===== src/rtl/sha256_pkg.sv =====
`default_nettype none
// ============================================================================
// sha256_pkg : shared state encoding and constants for the SHA-256 sequencer
// Revision   : 1.0
// ============================================================================
package sha256_pkg;

  localparam int unsigned SHA_ROUNDS    = 64;
  localparam int unsigned SHA_BLK_WORDS = 16;
  localparam int unsigned SHA_WORD_W    = 32;
  localparam int unsigned SHA_DIGEST_W  = 256;

  typedef enum logic [2:0] {
    ST_IDLE  = 3'd0,
    ST_LOAD  = 3'd1,
    ST_ISSUE = 3'd2,
    ST_WAIT  = 3'd3,
    ST_OUT   = 3'd4
  } seq_state_t;

endpackage
`default_nettype wire


===== src/rtl/sha256_seq_buf.sv =====
`default_nettype none
// ============================================================================
// sha256_seq_buf : 16x32 block buffer, one sync write port, one comb read port
// Revision       : 1.0
// ============================================================================
module sha256_seq_buf
  import sha256_pkg::*;
(
  input  logic                  clk,
  input  logic                  wr_en,
  input  logic [3:0]            wr_addr,
  input  logic [SHA_WORD_W-1:0] wr_data,
  input  logic [5:0]            rd_cnt,
  output logic [SHA_WORD_W-1:0] rd_data
);

  logic [SHA_WORD_W-1:0] mem_q [SHA_BLK_WORDS];

  always_ff @(posedge clk) begin
    if (wr_en) begin
      mem_q[wr_addr] <= wr_data;
    end
  end

  // Rounds 16..63 carry no message word; the core expands the schedule itself.
  always_comb begin
    rd_data = '0;
    if (rd_cnt[5:4] == 2'b00) begin
      rd_data = mem_q[rd_cnt[3:0]];
    end
  end

endmodule
`default_nettype wire


===== src/rtl/sha256_main_seq.sv =====
`default_nettype none
// ============================================================================
// sha256_main_seq : buffers 512-bit blocks, replays them to the compression
//                   core over 64 rounds and returns the final digest
// Revision        : 1.0
// ============================================================================
module sha256_main_seq
  import sha256_pkg::*;
#(
  parameter int unsigned TIMEOUT = 255
) (
  input  logic                    clk,
  input  logic                    reset_n,
  input  logic                    m_valid,
  output logic                    m_ready,
  input  logic [SHA_WORD_W-1:0]   m_data,
  input  logic                    m_last,
  output logic                    w_vld,
  output logic [5:0]              w_cnt,
  output logic [SHA_WORD_W-1:0]   w_data,
  input  logic                    hash_done,
  input  logic [SHA_DIGEST_W-1:0] s_data,
  output logic                    dg_valid,
  input  logic                    dg_ready,
  output logic [SHA_DIGEST_W-1:0] dg_data,
  output logic                    busy,
  output logic                    err
);

  localparam logic [7:0] TMO_LAST = 8'(TIMEOUT - 1);
  localparam logic [5:0] RD_LAST  = 6'(SHA_ROUNDS - 1);
  localparam logic [3:0] WR_LAST  = 4'(SHA_BLK_WORDS - 1);

  seq_state_t              state_q, state_d;
  logic [3:0]              wr_idx_q, wr_idx_d;
  logic [5:0]              rd_cnt_q, rd_cnt_d;
  logic [7:0]              tmo_q, tmo_d;
  logic                    last_q, last_d;
  logic [SHA_DIGEST_W-1:0] dg_q, dg_d;
  logic                    err_q, err_d;
  logic                    wr_en;
  logic [SHA_WORD_W-1:0]   buf_rd;

  assign m_ready  = (state_q == ST_IDLE) || (state_q == ST_LOAD);
  assign wr_en    = m_valid && m_ready;
  assign w_vld    = (state_q == ST_ISSUE);
  assign w_cnt    = rd_cnt_q;
  assign w_data   = w_vld ? buf_rd : '0;
  assign dg_valid = (state_q == ST_OUT);
  assign dg_data  = dg_q;
  assign busy     = (state_q != ST_IDLE);
  assign err      = err_q;

  sha256_seq_buf u_buf (
    .clk     (clk),
    .wr_en   (wr_en),
    .wr_addr (wr_idx_q),
    .wr_data (m_data),
    .rd_cnt  (rd_cnt_q),
    .rd_data (buf_rd)
  );

  always_comb begin
    state_d  = state_q;
    wr_idx_d = wr_idx_q;
    rd_cnt_d = rd_cnt_q;
    tmo_d    = tmo_q;
    last_d   = last_q;
    dg_d     = dg_q;
    err_d    = 1'b0;
    unique case (state_q)
      ST_IDLE: begin
        if (wr_en) begin
          wr_idx_d = 4'd1;
          state_d  = ST_LOAD;
        end
      end
      ST_LOAD: begin
        if (wr_en) begin
          if (wr_idx_q == WR_LAST) begin
            wr_idx_d = '0;
            last_d   = m_last;
            rd_cnt_d = '0;
            state_d  = ST_ISSUE;
          end else begin
            wr_idx_d = wr_idx_q + 4'd1;
          end
        end
      end
      ST_ISSUE: begin
        if (rd_cnt_q == RD_LAST) begin
          rd_cnt_d = '0;
          tmo_d    = '0;
          state_d  = ST_WAIT;
        end else begin
          rd_cnt_d = rd_cnt_q + 6'd1;
        end
      end
      ST_WAIT: begin
        if (hash_done) begin
          if (last_q) begin
            dg_d    = s_data;
            state_d = ST_OUT;
          end else begin
            // Chained block: the next 16 words refill the buffer from word 0.
            wr_idx_d = '0;
            state_d  = ST_LOAD;
          end
        end else if (tmo_q >= TMO_LAST) begin
          err_d    = 1'b1;
          wr_idx_d = '0;
          state_d  = ST_IDLE;
        end else begin
          tmo_d = (tmo_q == 8'hFF) ? tmo_q : tmo_q + 8'd1;
        end
      end
      ST_OUT: begin
        if (dg_ready) begin
          state_d = ST_IDLE;
        end
      end
      default: state_d = ST_IDLE;
    endcase
  end

  always_ff @(posedge clk or negedge reset_n) begin
    if (!reset_n) begin
      state_q  <= ST_IDLE;
      wr_idx_q <= '0;
      rd_cnt_q <= '0;
      tmo_q    <= '0;
      last_q   <= 1'b0;
      dg_q     <= '0;
      err_q    <= 1'b0;
    end else begin
      state_q  <= state_d;
      wr_idx_q <= wr_idx_d;
      rd_cnt_q <= rd_cnt_d;
      tmo_q    <= tmo_d;
      last_q   <= last_d;
      dg_q     <= dg_d;
      err_q    <= err_d;
    end
  end

endmodule
`default_nettype wire


===== config.mk =====
export PLATFORM = ihp-sg13g2
export DESIGN_NAME = sha256_main_seq
export DESIGN_NICKNAME = d
export VERILOG_FILES = /design/src/rtl/sha256_pkg.sv /design/src/rtl/sha256_seq_buf.sv /design/src/rtl/sha256_main_seq.sv
export SDC_FILE = /design/constraint.sdc
export NUM_CORES = 1
export LEC_CHECK = 0
export ABC_AREA = 1
export CAP_MARGIN = 0
export CORE_ASPECT_RATIO = 1.75
export CORE_MARGIN = 22
export CORE_UTILIZATION = 40
export CTS_BUF_LIST = sg13g2_buf_4 sg13g2_buf_8
export DETAILED_ROUTE_END_ITERATION = 8
export DONT_BUFFER_PORTS = 1
export SLEW_MARGIN = 20
export SYNTH_ARGS = -nofsm -noshare
export SYNTH_HDL_FRONTEND = slang
export SYNTH_SLANG_ARGS = --single-unit

===== constraint.sdc =====
create_clock -name clk -period 3.35 [get_ports clk]
set_input_delay 0.67 -clock clk [delete_from_list [all_inputs] [get_ports clk]]
set_output_delay 0.67 -clock clk [all_outputs]
set_load 0.005 [all_outputs]

# Yosys cells after proc, flatten, opt, wreduce, memory -nomap -nowiden
# Memory sizes are Yosys's and may differ from the RTL's.
# Index checks and enable logic that the tools add are counted.
# word_totals
ramBits	512
register_bits	279
mem_count	1
# op_classes
magnitude_cmp	1
n_eq_ne	17
mux	32
n_reduce_logical	14
add_sub_neg	3
# mem_list
name	depth	word_bits	rd	rd_clocked_by_memory_dff	wr	line	text
u_buf.mem_q	16	32	1	0	1	sha256_seq_buf.sv:17	logic [SHA_WORD_W-1:0] mem_q [SHA_BLK_WORDS];
# op_table
operator	n
two-way mux 32 bit	2
two-way mux 8 bit	4
two-way mux 3 bit	8
two-way mux 4 bit	6
two-way mux 6 bit	3
case mux 8 bit (2 select lines)	1
case mux 3 bit (5 select lines)	1
case mux 4 bit (3 select lines)	1
case mux 6 bit (2 select lines)	1
!= test 2 x 1 -> 1 bit, second input constant	5
AND reduction 5 bit	2
AND reduction 3 bit	3
adder 8 x 1 -> 8 bit, second input constant	1
== test 8 bit, second input constant	1
>= comparator 8 bit, second input constant	1
adder 6 x 1 -> 6 bit, second input constant	1
== test 3 x 2 -> 1 bit, second input constant	2
== test 6 bit, second input constant	1
!= test 2 bit, second input constant	3
!= test 3 bit, second input constant	2
AND reduction 6 bit	1
nonzero test 3 bit	2
two-way mux 1 bit	5
adder 4 x 1 -> 4 bit, second input constant	1
other kinds (8)	9

# Depth between registers and ports, before layout
# Gate-level depths: netlist of the first run.
# depth
depth_word	5
ltp_mapped	11
mapped_depth_nobuf	9

# Modules after synthesis
# A second synthesis of the first run with hierarchy kept.
# unflattened
cells_unflattened	3955
hier_area_um2	71387.5
# modules_own_cells
mod	area_each_um2	cells_per_inst	instances
sha256_seq_buf	50153.6	3194	1
sha256_main_seq	21233.9	761	1

# Least setup slack after synthesis of the first run
# Ideal clock, no wire load.
# synth_timing
path_kind	reg-to-output
start	register rd_cnt_q[2] (netlist: w_cnt[2])
end	output w_data[26]
required_time_ps	2680
path_stages_with_launch	11
setup_slack_ps	1698
arrival_time_ps	982
n_path_buf	5
path_cell_list	dfrbpq_1 buf_8 inv_1 buf_4 buf_4 buf_4 buf_2 a21oi_1 a22oi_1 a21oi_1 nor2_1
# synth_between
elab_chain_len	3
# synth_rtl
element	line	text
start: declaration	sha256_main_seq.sv:36	logic [5:0] rd_cnt_q, rd_cnt_d;
start signal: assignment	sha256_main_seq.sv:138	rd_cnt_q <= rd_cnt_d;
memory (16 x 32 bit)	-	
two-way mux 32 bit	sha256_seq_buf.sv:28	if (rd_cnt[5:4] == 2'b00) begin
two-way mux 32 bit	sha256_main_seq.sv:48	assign w_data = w_vld ? buf_rd : '0;
end: declaration	sha256_main_seq.sv:20	output logic [SHA_WORD_W-1:0] w_data,
# Every way passes these cells.

# Final worst setup path of the first run
# layout_timing
start	register state_q[0]
end	output w_data[25]
# layout_between
elab_chain_len	2
# layout_rtl
element	line	text
start: declaration	sha256_main_seq.sv:34	seq_state_t state_q, state_d;
start signal: assignment	sha256_main_seq.sv:136	state_q <= state_d;
== test 3 x 2 -> 1 bit	sha256_main_seq.sv:46	assign w_vld = (state_q == ST_ISSUE);
two-way mux 32 bit	sha256_main_seq.sv:48	
# Every way passes these cells.

==> key figures, run 1 <==
Placement
  – Placer Congestion: 0.7514
  – Count of input and output buffers: 0
  – Post-DP HPWL: 118.0 mm
  – Post-Place Worst Slack: about 0.77 ns

Synth
  – #FFs+latches synth: roughly 800
  – Synth area leaders: dfrbpq_1 60%, nand2_1 13%, o21ai_1 8.1%, mux2_1 7.2%, nand3_1 3.5%
  – Mapped Area: around 65,000 µm²
  – Cell variety after synth: 26
  – Register area share after synthesis: 59.87%
  – Post-synthesis cell count: ~3,600
  – Synth top area share: about three fifths
  – Syn Area/Cell: between 15 and 20 µm²
  – Yosys warning count: 1
  – Synth area leader: dfrbpq_1

STA
  – Relative slew margins: 70.24%
  – Final min period: between 3 and 4 ns
  – Crit path setup slack, layout: ~0.33 ns
  – Fmax: roughly 330 MHz
  – Hold violation total from the final report: 0
  – Clock Skew: 0.01263 ns
  – Final worst path period share: 90.13%
  – RSZ-0062 raised after global routing: false
  – Max Slew Vio Count: 0
  – Max-fanout violation count: 1
  – Final TNS setup: 0 ns
  – Slew @ Worst Pin: 0.7462 ns
  – # setup viols final: 0

Route
  – Drt via density: slightly above 6
  – Initial drt markers: between 1,500 and 2,000
  – Drc violations: 0
  – First-pass iteration count of the detailed router: 5
  – Final WL: 149.3 mm
  – Wire per inst: around 34 µm
  – DRT antenna net count: 0
  – Routed vias: between 20,000 and 30,000

Flow run
  – Max Cap Viol: 0

Floorplan
  – Area of the core: around 160,000 µm²
  – Die ar.: about 200,000 µm²
  – Top Ports: 593
  – Well Taps: 0
  – Row count: 140
  – Die height: a little under 600 µm
  – Initial Util: about two fifths
  – Die W: approximately 350 µm

Critical path
  – WS Path Type: register to output port
  – Cells along the critical path: nor2_1, nand2_1, nor2_1, inv_1, nor2_1, buf_2, buf_2, nand2_1, nor2b_1
  – Critical Path AT: approximately 2.4 ns
  – Worst path required time: between 2 and 3 ns
  – Crit start category: register
  – CP max stage cell: nor2_1
  – CP Max Fanout: 8
  – Critical Path Sink Type: output port
  – Worst path max stage delay: between 0.3 and 0.4 ns
  – Crit-path most repeated cell: nor2_1

Clocking
  – CTS Sinks: around 790
  – # H-tree levels: 4
  – PostCTS Resize Cnt: 0
  – CTS Root Buffer Type: buf_8
  – CTS Buf Count: between 100 and 150
  – TritonCTS clock tree: done
  – Post-CTS Setup Inserts: 0
  – CTS clock-pin slew for the worst setup and hold paths: 0.03 ns
  – Hold_buf cts: 0
  – Skew-Pair Late Insertion Delay: approximately 0.42 ns
  – Clock buffer depth: 3

Pwr
  – Worst VDD drop: 28.72 mV
  – P per Cell Area: between 300 and 400 nW/µm²
  – Total power: around 26 mW
  – Leak: 5905 nW

GRT
  – First-pass GRT wire length: about 210 mm
  – Initial antenna violation count: 0
  – Total track usage: a little under a tenth
  – Vias in the first global route: between 20,000 and 30,000
  – Grt ovf: 0
  – Largest net degree at the start of global routing: 280

Layout
  – Final #Nets: approximately 4,600
  – Synth-to-Final Area Change: 10.35%
  – Diode count: 0
  – Share of layout cells above drive strength 1: under 10%
  – Fill cells: between 9,000 and 10,000

Status
  – Status: finished, violations left
  – Failing checks: max-fanout violations

Hold path
  – Hold Crit Class: register to register
## registers in the layout, summed over array words and instances (netlist names)
register,flops
dg_data,256
state_q,3
w_cnt,6
err,1
tmo_q,8
last_q,1
wr_idx_q,4
u_buf.mem_q,512
## critical path: cells and delay by family, from the launching register on
| family | cells | cell delay [ns] |
|---|---|---|
| buffers and inverters | 3 | 0.54 |
| DFF | 1 | 0.22 |
| and+or+nand+nor | 6 | 1.16 |
## metal layers
layer   wire length (µm)  share of wire, %  track usage [%]  vias to the layer above
Metal5                49             0.033                0                        -
Metal2             75670                51            23.17                    12652
Metal3             67840                45            15.11                      639
Metal1                 -                 -                -                    13547
Metal4              5777               3.9           0.2776                        8
## synthesized netlist by cell type
cell type  instances
buf_2             95
nand4_1            1
nand2_1         1182
nand2b_1           2
nor2_2             2
inv_1             58
a22oi_1            6
dfrbpq_1         791
buf_4             87
inv_16             1
mux2_1           257
nand2_2           19
nor3_1             7
o21ai_1          581
nand3_1          247
buf_16             2
nand3b_1           1
a21oi_2            1
buf_8             20
nor2b_1           40
inv_2              1
a21oi_1           56
a21o_1             1
buf_1             84
tiehi              1
nor2_1            36
## report_power, final
part	switching [mW]	internal, mW
clock network	2.40	2.83
logic	3.06	1.56
registers	0.630	15.1
total	6.09	19.5
## final timing paths
kind	from	end	slack (ns)	depth (start not counted)
worst max-delay path	state_q[0]$_DFFE_PN0P_	w_data[25]	0.33	9
worst min-delay path	u_buf.mem_q[2][1]$_DFFE_PP_	u_buf.mem_q[2][1]$_DFFE_PP_	0.29	2
worst max register to register	state_q[1]$_DFFE_PN0P_	u_buf.mem_q[3][21]$_DFFE_PP_	1.18	6
worst min register to register	u_buf.mem_q[2][1]$_DFFE_PP_	u_buf.mem_q[2][1]$_DFFE_PP_	0.29	2
max in group asynchronous	reset_n	dg_data[68]$_DFFE_PN0P_	2.52	0
min in group asynchronous	reset_n	dg_data[113]$_DFFE_PN0P_	0.39	0
## metrics by stage
| step | utilization, % | area [µm²] | instances | hold WS [ns] |
|---|---|---|---|---|
| final | 44.42 | 71420 | 4365 | 0.2877 |
| after global routing | 44.42 | 71420 | 4365 | 0.2069 |
| after CTS | 44.42 | 71420 | 4365 | 0.2778 |
| after detailed placement | 42.51 | 68360 | 4234 | 0.2810 |
| after global placement | 42.51 | 68360 | 4234 | 0.2764 |
| after floorplan | - | 68430 | 4090 | 0.2654 |
## final cells by class
type / instances / area [µm²] / area share (%)
Clock buffer: 129 / 3043 / 4.260
Clock inverter: 2 / 21.77 / 0.03048
Inverter: 60 / 357.4 / 0.5004
Multi-Input combinational cell: 2439 / 22310 / 31.24
Sequential cell: 791 / 38750 / 54.25
Tie cell: 512 / 3716 / 5.203
Timing Repair Buffer: 432 / 3224 / 4.514
## layout by cell type (no fill, tap or decap)
| master | instances |
|---|---|
| nand2_2 | 19 |
| a21oi_2 | 1 |
| buf_4 | 4 |
| a21oi_1 | 56 |
| nand2b_1 | 2 |
| mux2_1 | 257 |
| dfrbpq_1 | 791 |
| nand4_1 | 1 |
| inv_1 | 58 |
| buf_2 | 33 |
| inv_4 | 2 |
| buf_8 | 129 |
| nor2b_1 | 40 |
| nand3b_1 | 1 |
| inv_2 | 1 |
| o21ai_1 | 581 |
| tiehi | 512 |
| nor3_1 | 7 |
| buf_1 | 395 |
| nand2_1 | 1182 |
| inv_16 | 1 |
| nand3_1 | 247 |
| nor2_2 | 2 |
| a21o_1 | 1 |
| a22oi_1 | 6 |
| nor2_1 | 36 |
## logic make-up after synthesis
kind of cell,after synthesis,synth area share (%)
and+or+nand+nor,1537,18.20
DFF,791,59.87
AOI/OAI and AO/OA,645,9.071
buffers and inverters,348,5.646
muxes,257,7.205
other,1,0.01121
Power figures use the tool's default switching activity.
==> run 2: changes to the inputs <==
--- a/config.mk
+++ b/config.mk
@@ -13,6 +13,7 @@
 export CTS_BUF_LIST = sg13g2_buf_4 sg13g2_buf_8
 export DETAILED_ROUTE_END_ITERATION = 8
 export DONT_BUFFER_PORTS = 1
+export REMOVE_ABC_BUFFERS = 1
 export SLEW_MARGIN = 20
 export SYNTH_ARGS = -nofsm -noshare
 export SYNTH_HDL_FRONTEND = slang
==> run 2 against run 1 <==
The flow still finishes with violations (max-fanout violations). Cell count about the same. Routed wire length increased by 4.2%. Maximum frequency increased by 2.8%. Sequential power about the same. Clock skew increased by 0.0070 ns. Count of clock-buffer cells in the layout unchanged.
==> key figures, run 2 (synthesized netlist as in run 1, its figures left out) <==
STA
  – # setup viols final: 0 (unchanged)
  – Max-fanout violation count: 1 (unchanged)
  – Hold violation total from the final report: 0 (unchanged)
  – Clock Skew: 0.01964 ns (+0.007014 ns)
  – Final worst path period share: 87.68% (-2.5 points)
  – Fmax: 340.5 MHz (+2.8%)
  – Slew @ Worst Pin: 0.5965 ns (-0.1497 ns)
  – Relative slew margins: 76.21% (+6.0 points)
  – Final min period: 2.937 ns (-0.08214 ns)
  – Max Slew Vio Count: 0 (unchanged)
  – RSZ-0062 raised after global routing: false

Layout
  – Area occupied by multi-input gates: 22,320 µm² (about the same)
  – Reg area: 38,750 µm² (unchanged)
  – Fill cells: 9,567 (+0.89%)
  – Share of layout cells above drive strength 1: 4.149% (-0.25 points)
  – Largest Register: u_buf.mem_q
  – Diode count: 0 (unchanged)
  – Synth-to-Final Area Change: 10.33% (about the same)
  – Final #Nets: 4,645 (-0.043%)
  – Max FFs per register: 512 (unchanged)
  – Commonest non-fill, non-tap cell in the layout: nand2_1
  – Most frequent cells in the layout: 1,182 x nand2_1, 791 x dfrbpq_1, 581 x o21ai_1
  – Finished Layout Cells: 4,363 (-0.046%)
  – Final core area utilization: 44.41% (about the same)

Critical path
  – WS Path Type: register to output port
  – Worst flop-to-flop path endpoint: dg_data[151]$_DFFE_PN0P_
  – Crit start category: register
  – FF-to-FF Start: state_q[1]$_DFFE_PN0P_
  – Critical Path AT: 2.27 ns (-0.08 ns)
  – Reg-to-reg slack, setup: 1.14 ns (-0.04 ns)
  – CP Max Fanout: 8 (unchanged)
  – CP Launch Point: w_cnt[1]$_DFFE_PN0P_
  – Critical Path Sink Type: output port
  – Worst path required time: 2.68 ns (about the same)
  – R2R depth: 8 (+2)

Placement
  – Count of input and output buffers: 0 (unchanged)
  – Post-DP HPWL: 122.9 mm (+4.2%)
  – Total placed cells including tap cells: 4,233 (-0.024%)
  – Placer Congestion: 0.8009 (+6.6%)

Route
  – Wire per inst: 35.67 µm (+4.3%)
  – Routed Metal3 length: 69.95 mm (+3.1%)
  – Final WL: 155.6 mm (+4.2%)
  – Drt via density: 6.220 (+1.1%)
  – Drc violations: 0 (unchanged)
  – Initial drt markers: 2,044 (+24%)
  – DRT antenna net count: 0 (unchanged)
  – Wl on Metal2: 78.54 mm (+3.8%)
  – WL Metal4: 7.103 mm (+23%)
  – Routed vias: 27,139 (+1.1%)
  – First-pass iteration count of the detailed router: 5 (unchanged)
  – DR top layer: Metal5

GRT
  – Vias in the first global route: 26,620 (+2.0%)
  – Grt ovf: 0 (unchanged)
  – Total track usage: 9.872% (+0.43 points)
  – Largest net degree at the start of global routing: 280 (unchanged)
  – Initial antenna violation count: 3 (+3)
  – First-pass GRT wire length: 221.1 mm (+3.7%)

Status
  – Failing checks: max-fanout violations
  – Status: finished, violations left

Hold path
  – Hold Crit Class: register to register
  – WHS Path Cells: 2 (unchanged)
  – WHS Endpoint: u_buf.mem_q[15][24]$_DFFE_PP_
  – Hold Path Origin: u_buf.mem_q[15][24]$_DFFE_PP_

Floorplan
  – Die ar.: 200,500 µm² (unchanged)
  – Initial Util: 40.25% (unchanged)
  – Well Taps: 0 (unchanged)
  – Top Ports: 593 (unchanged)
  – Area of the core: 160,800 µm² (unchanged)
  – Die W: 348.1 µm (unchanged)
  – Die height: 576.1 µm (unchanged)
  – Row count: 140 (unchanged)

Clocking
  – CTS Root Buffer Type: buf_8
  – CTS Buf Count: 116 (-0.85%)
  – CTS Sinks: 791 (unchanged)
  – # H-tree levels: 4 (unchanged)
  – CTS clock-pin slew for the worst setup and hold paths: 0.03 ns (about the same)
  – Skew-Pair Late Insertion Delay: 0.44 ns (+0.02 ns)
  – Hold_buf cts: 0 (unchanged)
  – TritonCTS clock tree: done
  – Clock buffer depth: 3 (unchanged)

Flow run
  – Max Cap Viol: 0 (unchanged)

Pwr
  – Leak: 5895 nW (-0.17%)
  – P per Cell Area: 360.0 nW/µm² (+0.38%)
  – Worst VDD drop: 12.26 mV (-57%)
[run 2: cell types whose count changed in the layout (fill, tap and decap cells not counted), sizes merged]
cell	delta
buf	-1
inv	-1
[run 2: timing repair]
action	in CTS	in global routing
setup endpoints to repair	2	0
setup buffers	0	0
resized for setup	1	0
[run 2: worst max-delay path: stages (launching register included)]
cell      delay [ns]
dfrbpq_1        0.30
nand2_1         0.41
inv_2           0.19
buf_1           0.19
buf_1           0.24
nand3_1         0.15
nand2_1         0.06
o21ai_1         0.11
nand2_1         0.06
nor2_1          0.12
[run 2: final cells by class]
| type | count | area share, % |
|---|---|---|
| tie | 512 | 5.204 |
| inverter | 60 | 0.5006 |
| multi-input combinational | 2439 | 31.25 |
| clock inverter | 1 | 0.007623 |
| clock buffer | 129 | 4.261 |
| timing repair buffer | 431 | 4.510 |
| sequential | 791 | 54.27 |
[run 2: where the power goes]
group	internal, mW	switching, mW
sequential	15.1	0.624
combinational	1.55	3.16
clock	2.82	2.41
total	19.5	6.20
[run 2: how the worst max path moves through the flow]
stage | end | slack, ns | depth (start not counted)
after global placement | w_data[17] | 0.50 | 8
after CTS | w_data[26] | 0.27 | 9
after global routing | w_data[26] | 0.07 | 9
final | w_data[26] | 0.41 | 9
after floorplan | w_data[18] | -4.12 | 7
after detailed placement | w_data[17] | 0.50 | 8
[run 2: stage by stage]
step / setup WS [ns] / hold slack (ns) / TNS [ns] / power, mW / instance area (µm²)
finish: 0.4128 / 0.2882 / 0 / 25.71 / 71410
global route: 0.06597 / 0.2298 / 0 / 26.84 / 71410
CTS: 0.2719 / 0.2755 / 0 / 25.78 / 71410
detailed placement: 0.4998 / 0.2788 / 0 / 20.60 / 68360
global placement: 0.4996 / 0.2748 / 0 / 20.51 / 68360
floorplan: -4.125 / 0.2657 / -1123.68 / 18.82 / 65140
[run 2: layer usage]
metal   track usage, %  vias to the layer above
Metal4          0.7494                        8
Metal1               -                    13534
Metal5               0                        -
Metal3           15.60                      685
Metal2           23.99                    12912
==> run 3: changes to the inputs <==
==> constraint.sdc (replaced) <==
create_clock -name clk -period 3.35 [get_ports clk]
set_input_delay 0.1675 -clock clk [delete_from_list [all_inputs] [get_ports clk]]
set_output_delay 0.1675 -clock clk [all_outputs]
set_load 0.005 [all_outputs]
==> run 3 against run 2 <==
The run still ends with max-fanout violations unresolved. Design area grew 7.0%. Critical endpoint is now w_data[4]. Hold slack lost 0.20 ns. Utilization grew 3.1 points. Cell count grew 7.3%. Largest power group unchanged. Sequential share of layout area shrank 3.5 points. Die area is the same. Power grew 1.2%. First-iteration DRC count shrank 3.0%.
==> key figures, run 3 (synthesized netlist as in run 1, its figures left out) <==
STA
  – Clock Skew: 0.01821 ns (-0.001428 ns)
  – Relative slew margins: 73.72% (-2.5 points)
  – Max Slew Vio Count: 0 (unchanged)
  – Hold slack: 0.08763 ns (-0.2006 ns)
  – Final min period: 2.475 ns (-0.4625 ns)
  – RSZ-0062 raised after global routing: false
  – Max-fanout violation count: 1 (unchanged)
  – Fmax: 404.1 MHz (+19%)
  – Final worst path period share: 73.87% (-14 points)
  – # setup viols final: 0 (unchanged)
  – Hold violation total from the final report: 0 (unchanged)
  – Slew @ Worst Pin: 0.6590 ns (+0.06243 ns)

Floorplan
  – Top Ports: 593 (unchanged)
  – Die height: 576.1 µm (unchanged)
  – Die ar.: 200,500 µm² (unchanged)
  – Area of the core: 160,800 µm² (unchanged)
  – Well Taps: 0 (unchanged)
  – Die W: 348.1 µm (unchanged)
  – Row count: 140 (unchanged)
  – Initial Util: 40.25% (unchanged)

Clocking
  – Clock buffer depth: 3 (unchanged)
  – PostCTS Resize Cnt: 0 (-1)
  – CTS clock-pin slew for the worst setup and hold paths: 0.03 ns (about the same)
  – CTS Buf Count: 117 (+0.86%)
  – CTS Root Buffer Type: buf_8
  – TritonCTS clock tree: done
  – CTS Sinks: 791 (unchanged)
  – Post-CTS Setup Inserts: 0 (unchanged)
  – Skew-Pair Late Insertion Delay: 0.42 ns (-0.02 ns)
  – Hold_buf cts: 297 (+297)
  – # H-tree levels: 4 (unchanged)

Critical path
  – R2R depth: 6 (-2)
  – Worst flop-to-flop path endpoint: u_buf.mem_q[0][31]$_DFFE_PP_
  – FF-to-FF Start: state_q[1]$_DFFE_PN0P_
  – Critical Path AT: 2.31 ns (+0.04 ns)
  – Setup crit end: w_data[4]
  – Reg-to-reg slack, setup: 0.98 ns (-0.16 ns)
  – WS Path Type: register to output port
  – Worst path required time: 3.18 ns (+0.50 ns)
  – CP Max Fanout: 8 (unchanged)
  – CP Launch Point: w_cnt[0]$_DFFE_PN0P_
  – Critical Path Sink Type: output port
  – Crit start category: register

Layout
  – Finished Layout Cells: 4,681 (+7.3%)
  – Largest Register: u_buf.mem_q
  – Most frequent cells in the layout: 1,182 x nand2_1, 791 x dfrbpq_1, 581 x o21ai_1
  – Commonest non-fill, non-tap cell in the layout: nand2_1
  – Diode count: 0 (unchanged)
  – Synth-to-Final Area Change: 18.03%
  – Max FFs per register: 512 (unchanged)
  – Share of layout cells above drive strength 1: 3.845% (-0.30 points)
  – Final #Nets: 4,962 (+6.8%)

Placement
  – Post-DP HPWL: 121.1 mm (-1.5%)
  – Total placed cells including tap cells: 4,210 (-0.54%)
  – Placer Congestion: 0.7933 (-0.95%)
  – Count of input and output buffers: 0 (unchanged)

Status
  – Failing checks: max-fanout violations
  – Status: finished, violations left

Pwr
  – Clk pwr share: 20.5% (about the same)
  – P per Cell Area: 340.6 nW/µm² (-5.4%)
  – Internal power: 19.68 mW (+0.90%)
  – Total power: 26.02 mW (+1.2%)
  – Sequential power share: 60.5% (-0.8 points)
  – Leak: 5744 nW (-2.6%)
  – NetSw: 6.330 mW (+2.1%)
  – Worst VDD drop: 13.69 mV (+12%)
  – Comb power frac: 19.0% (+0.7 points)
  – Sw Ratio: 24.33% (+0.23 points)

Hold path
  – Hold Crit Class: input pin to register

Route
  – Routed vias: 29,118 (+7.3%)
  – Initial drt markers: 1,983 (-3.0%)
  – Drt via density: 6.220 (about the same)
  – Drc violations: 0 (unchanged)
  – First-pass iteration count of the detailed router: 5 (unchanged)
  – Wire per inst: 36.17 µm (+1.4%)
  – DRT antenna net count: 0 (unchanged)
  – Final WL: 169.3 mm (+8.8%)

GRT
  – Total track usage: 10.54% (+0.67 points)
  – First-pass GRT wire length: 237.8 mm (+7.6%)
  – Vias in the first global route: 28,277 (+6.2%)
  – Initial antenna violation count: 4 (+1)
  – Largest net degree at the start of global routing: 88 (-69%)
  – Grt ovf: 0 (unchanged)

Flow run
  – Max Cap Viol: 0 (unchanged)
## run 3: cell count changes in the layout (fill, tap and decap cells not counted), moves of 2 or more
cell	change
buf_2	+2
dlygate4sd3_1	+297
buf_1	+21
buf_4	-4
## run 3: worst min-delay path by stage
stage,start,endpoint,cells past startpoint
final,m_data[25],u_buf.mem_q[0][25]$_DFFE_PP_,3
after global routing,m_data[25],u_buf.mem_q[0][25]$_DFFE_PP_,3
after CTS,m_data[25],u_buf.mem_q[2][25]$_DFFE_PP_,3
after detailed placement,u_buf.mem_q[10][1]$_DFFE_PP_,u_buf.mem_q[10][1]$_DFFE_PP_,2
after global placement,u_buf.mem_q[8][26]$_DFFE_PP_,u_buf.mem_q[8][26]$_DFFE_PP_,2
after floorplan,reset_n,dg_data[0]$_DFFE_PN0P_,0
## run 3: layer usage
| layer | share of wire [%] | wire [µm] | global-route usage, % | vias to the layer above |
|---|---|---|---|---|
| Metal1 | - | - | - | 14174 |
| Metal2 | 50 | 84200 | 25.44 | 13906 |
| Metal3 | 44 | 74820 | 16.62 | 1010 |
| Metal4 | 5.9 | 10040 | 1.019 | 28 |
| Metal5 | 0.14 | 243 | 0 | - |
## run 3: power groups by stage
stage | clock network (mW) | registers [mW] | logic (mW)
finish | 5.34 | 15.7 | 4.93
global route | 5.69 | 15.9 | 5.57
CTS | 5.30 | 15.8 | 4.93
detailed placement | 0 | 15.9 | 4.62
global placement | 0 | 15.8 | 4.55
floorplan | 0 | 15.8 | 3.00
## run 3: critical path: stages (launching register included)
cell and delay [ns]:
dfrbpq_1 0.29, nor2_1 0.54, buf_2 0.33, buf_1 0.21, nand3_1 0.14, nand2_1 0.09, o21ai_1 0.12, nand2_1 0.07
nor2b_1 0.08
## run 3: final cells by class
type	instances	area [µm²]
clock buffer	129	3043
clock inverter	3	30.84
fill	8965	84400
inverter	60	357.4
multi-input combinational	2439	22310
sequential	791	38750
tie	512	3716
timing repair buffer	747	8183
## run 3: metrics by stage
| step | setup TNS (ns) | instance area (µm²) | utilization [%] | setup WS [ns] |
|---|---|---|---|---|
| final | 0 | 76390 | 47.51 | 0.8754 |
| after global routing | 0 | 76390 | 47.51 | 0.5122 |
| after CTS | 0 | 76090 | 47.32 | 0.7431 |
| after detailed placement | 0 | 68160 | 42.39 | 1.031 |
| after global placement | 0 | 68160 | 42.39 | 1.132 |
| after floorplan | -1050.00 | 65140 | - | -4.055 |
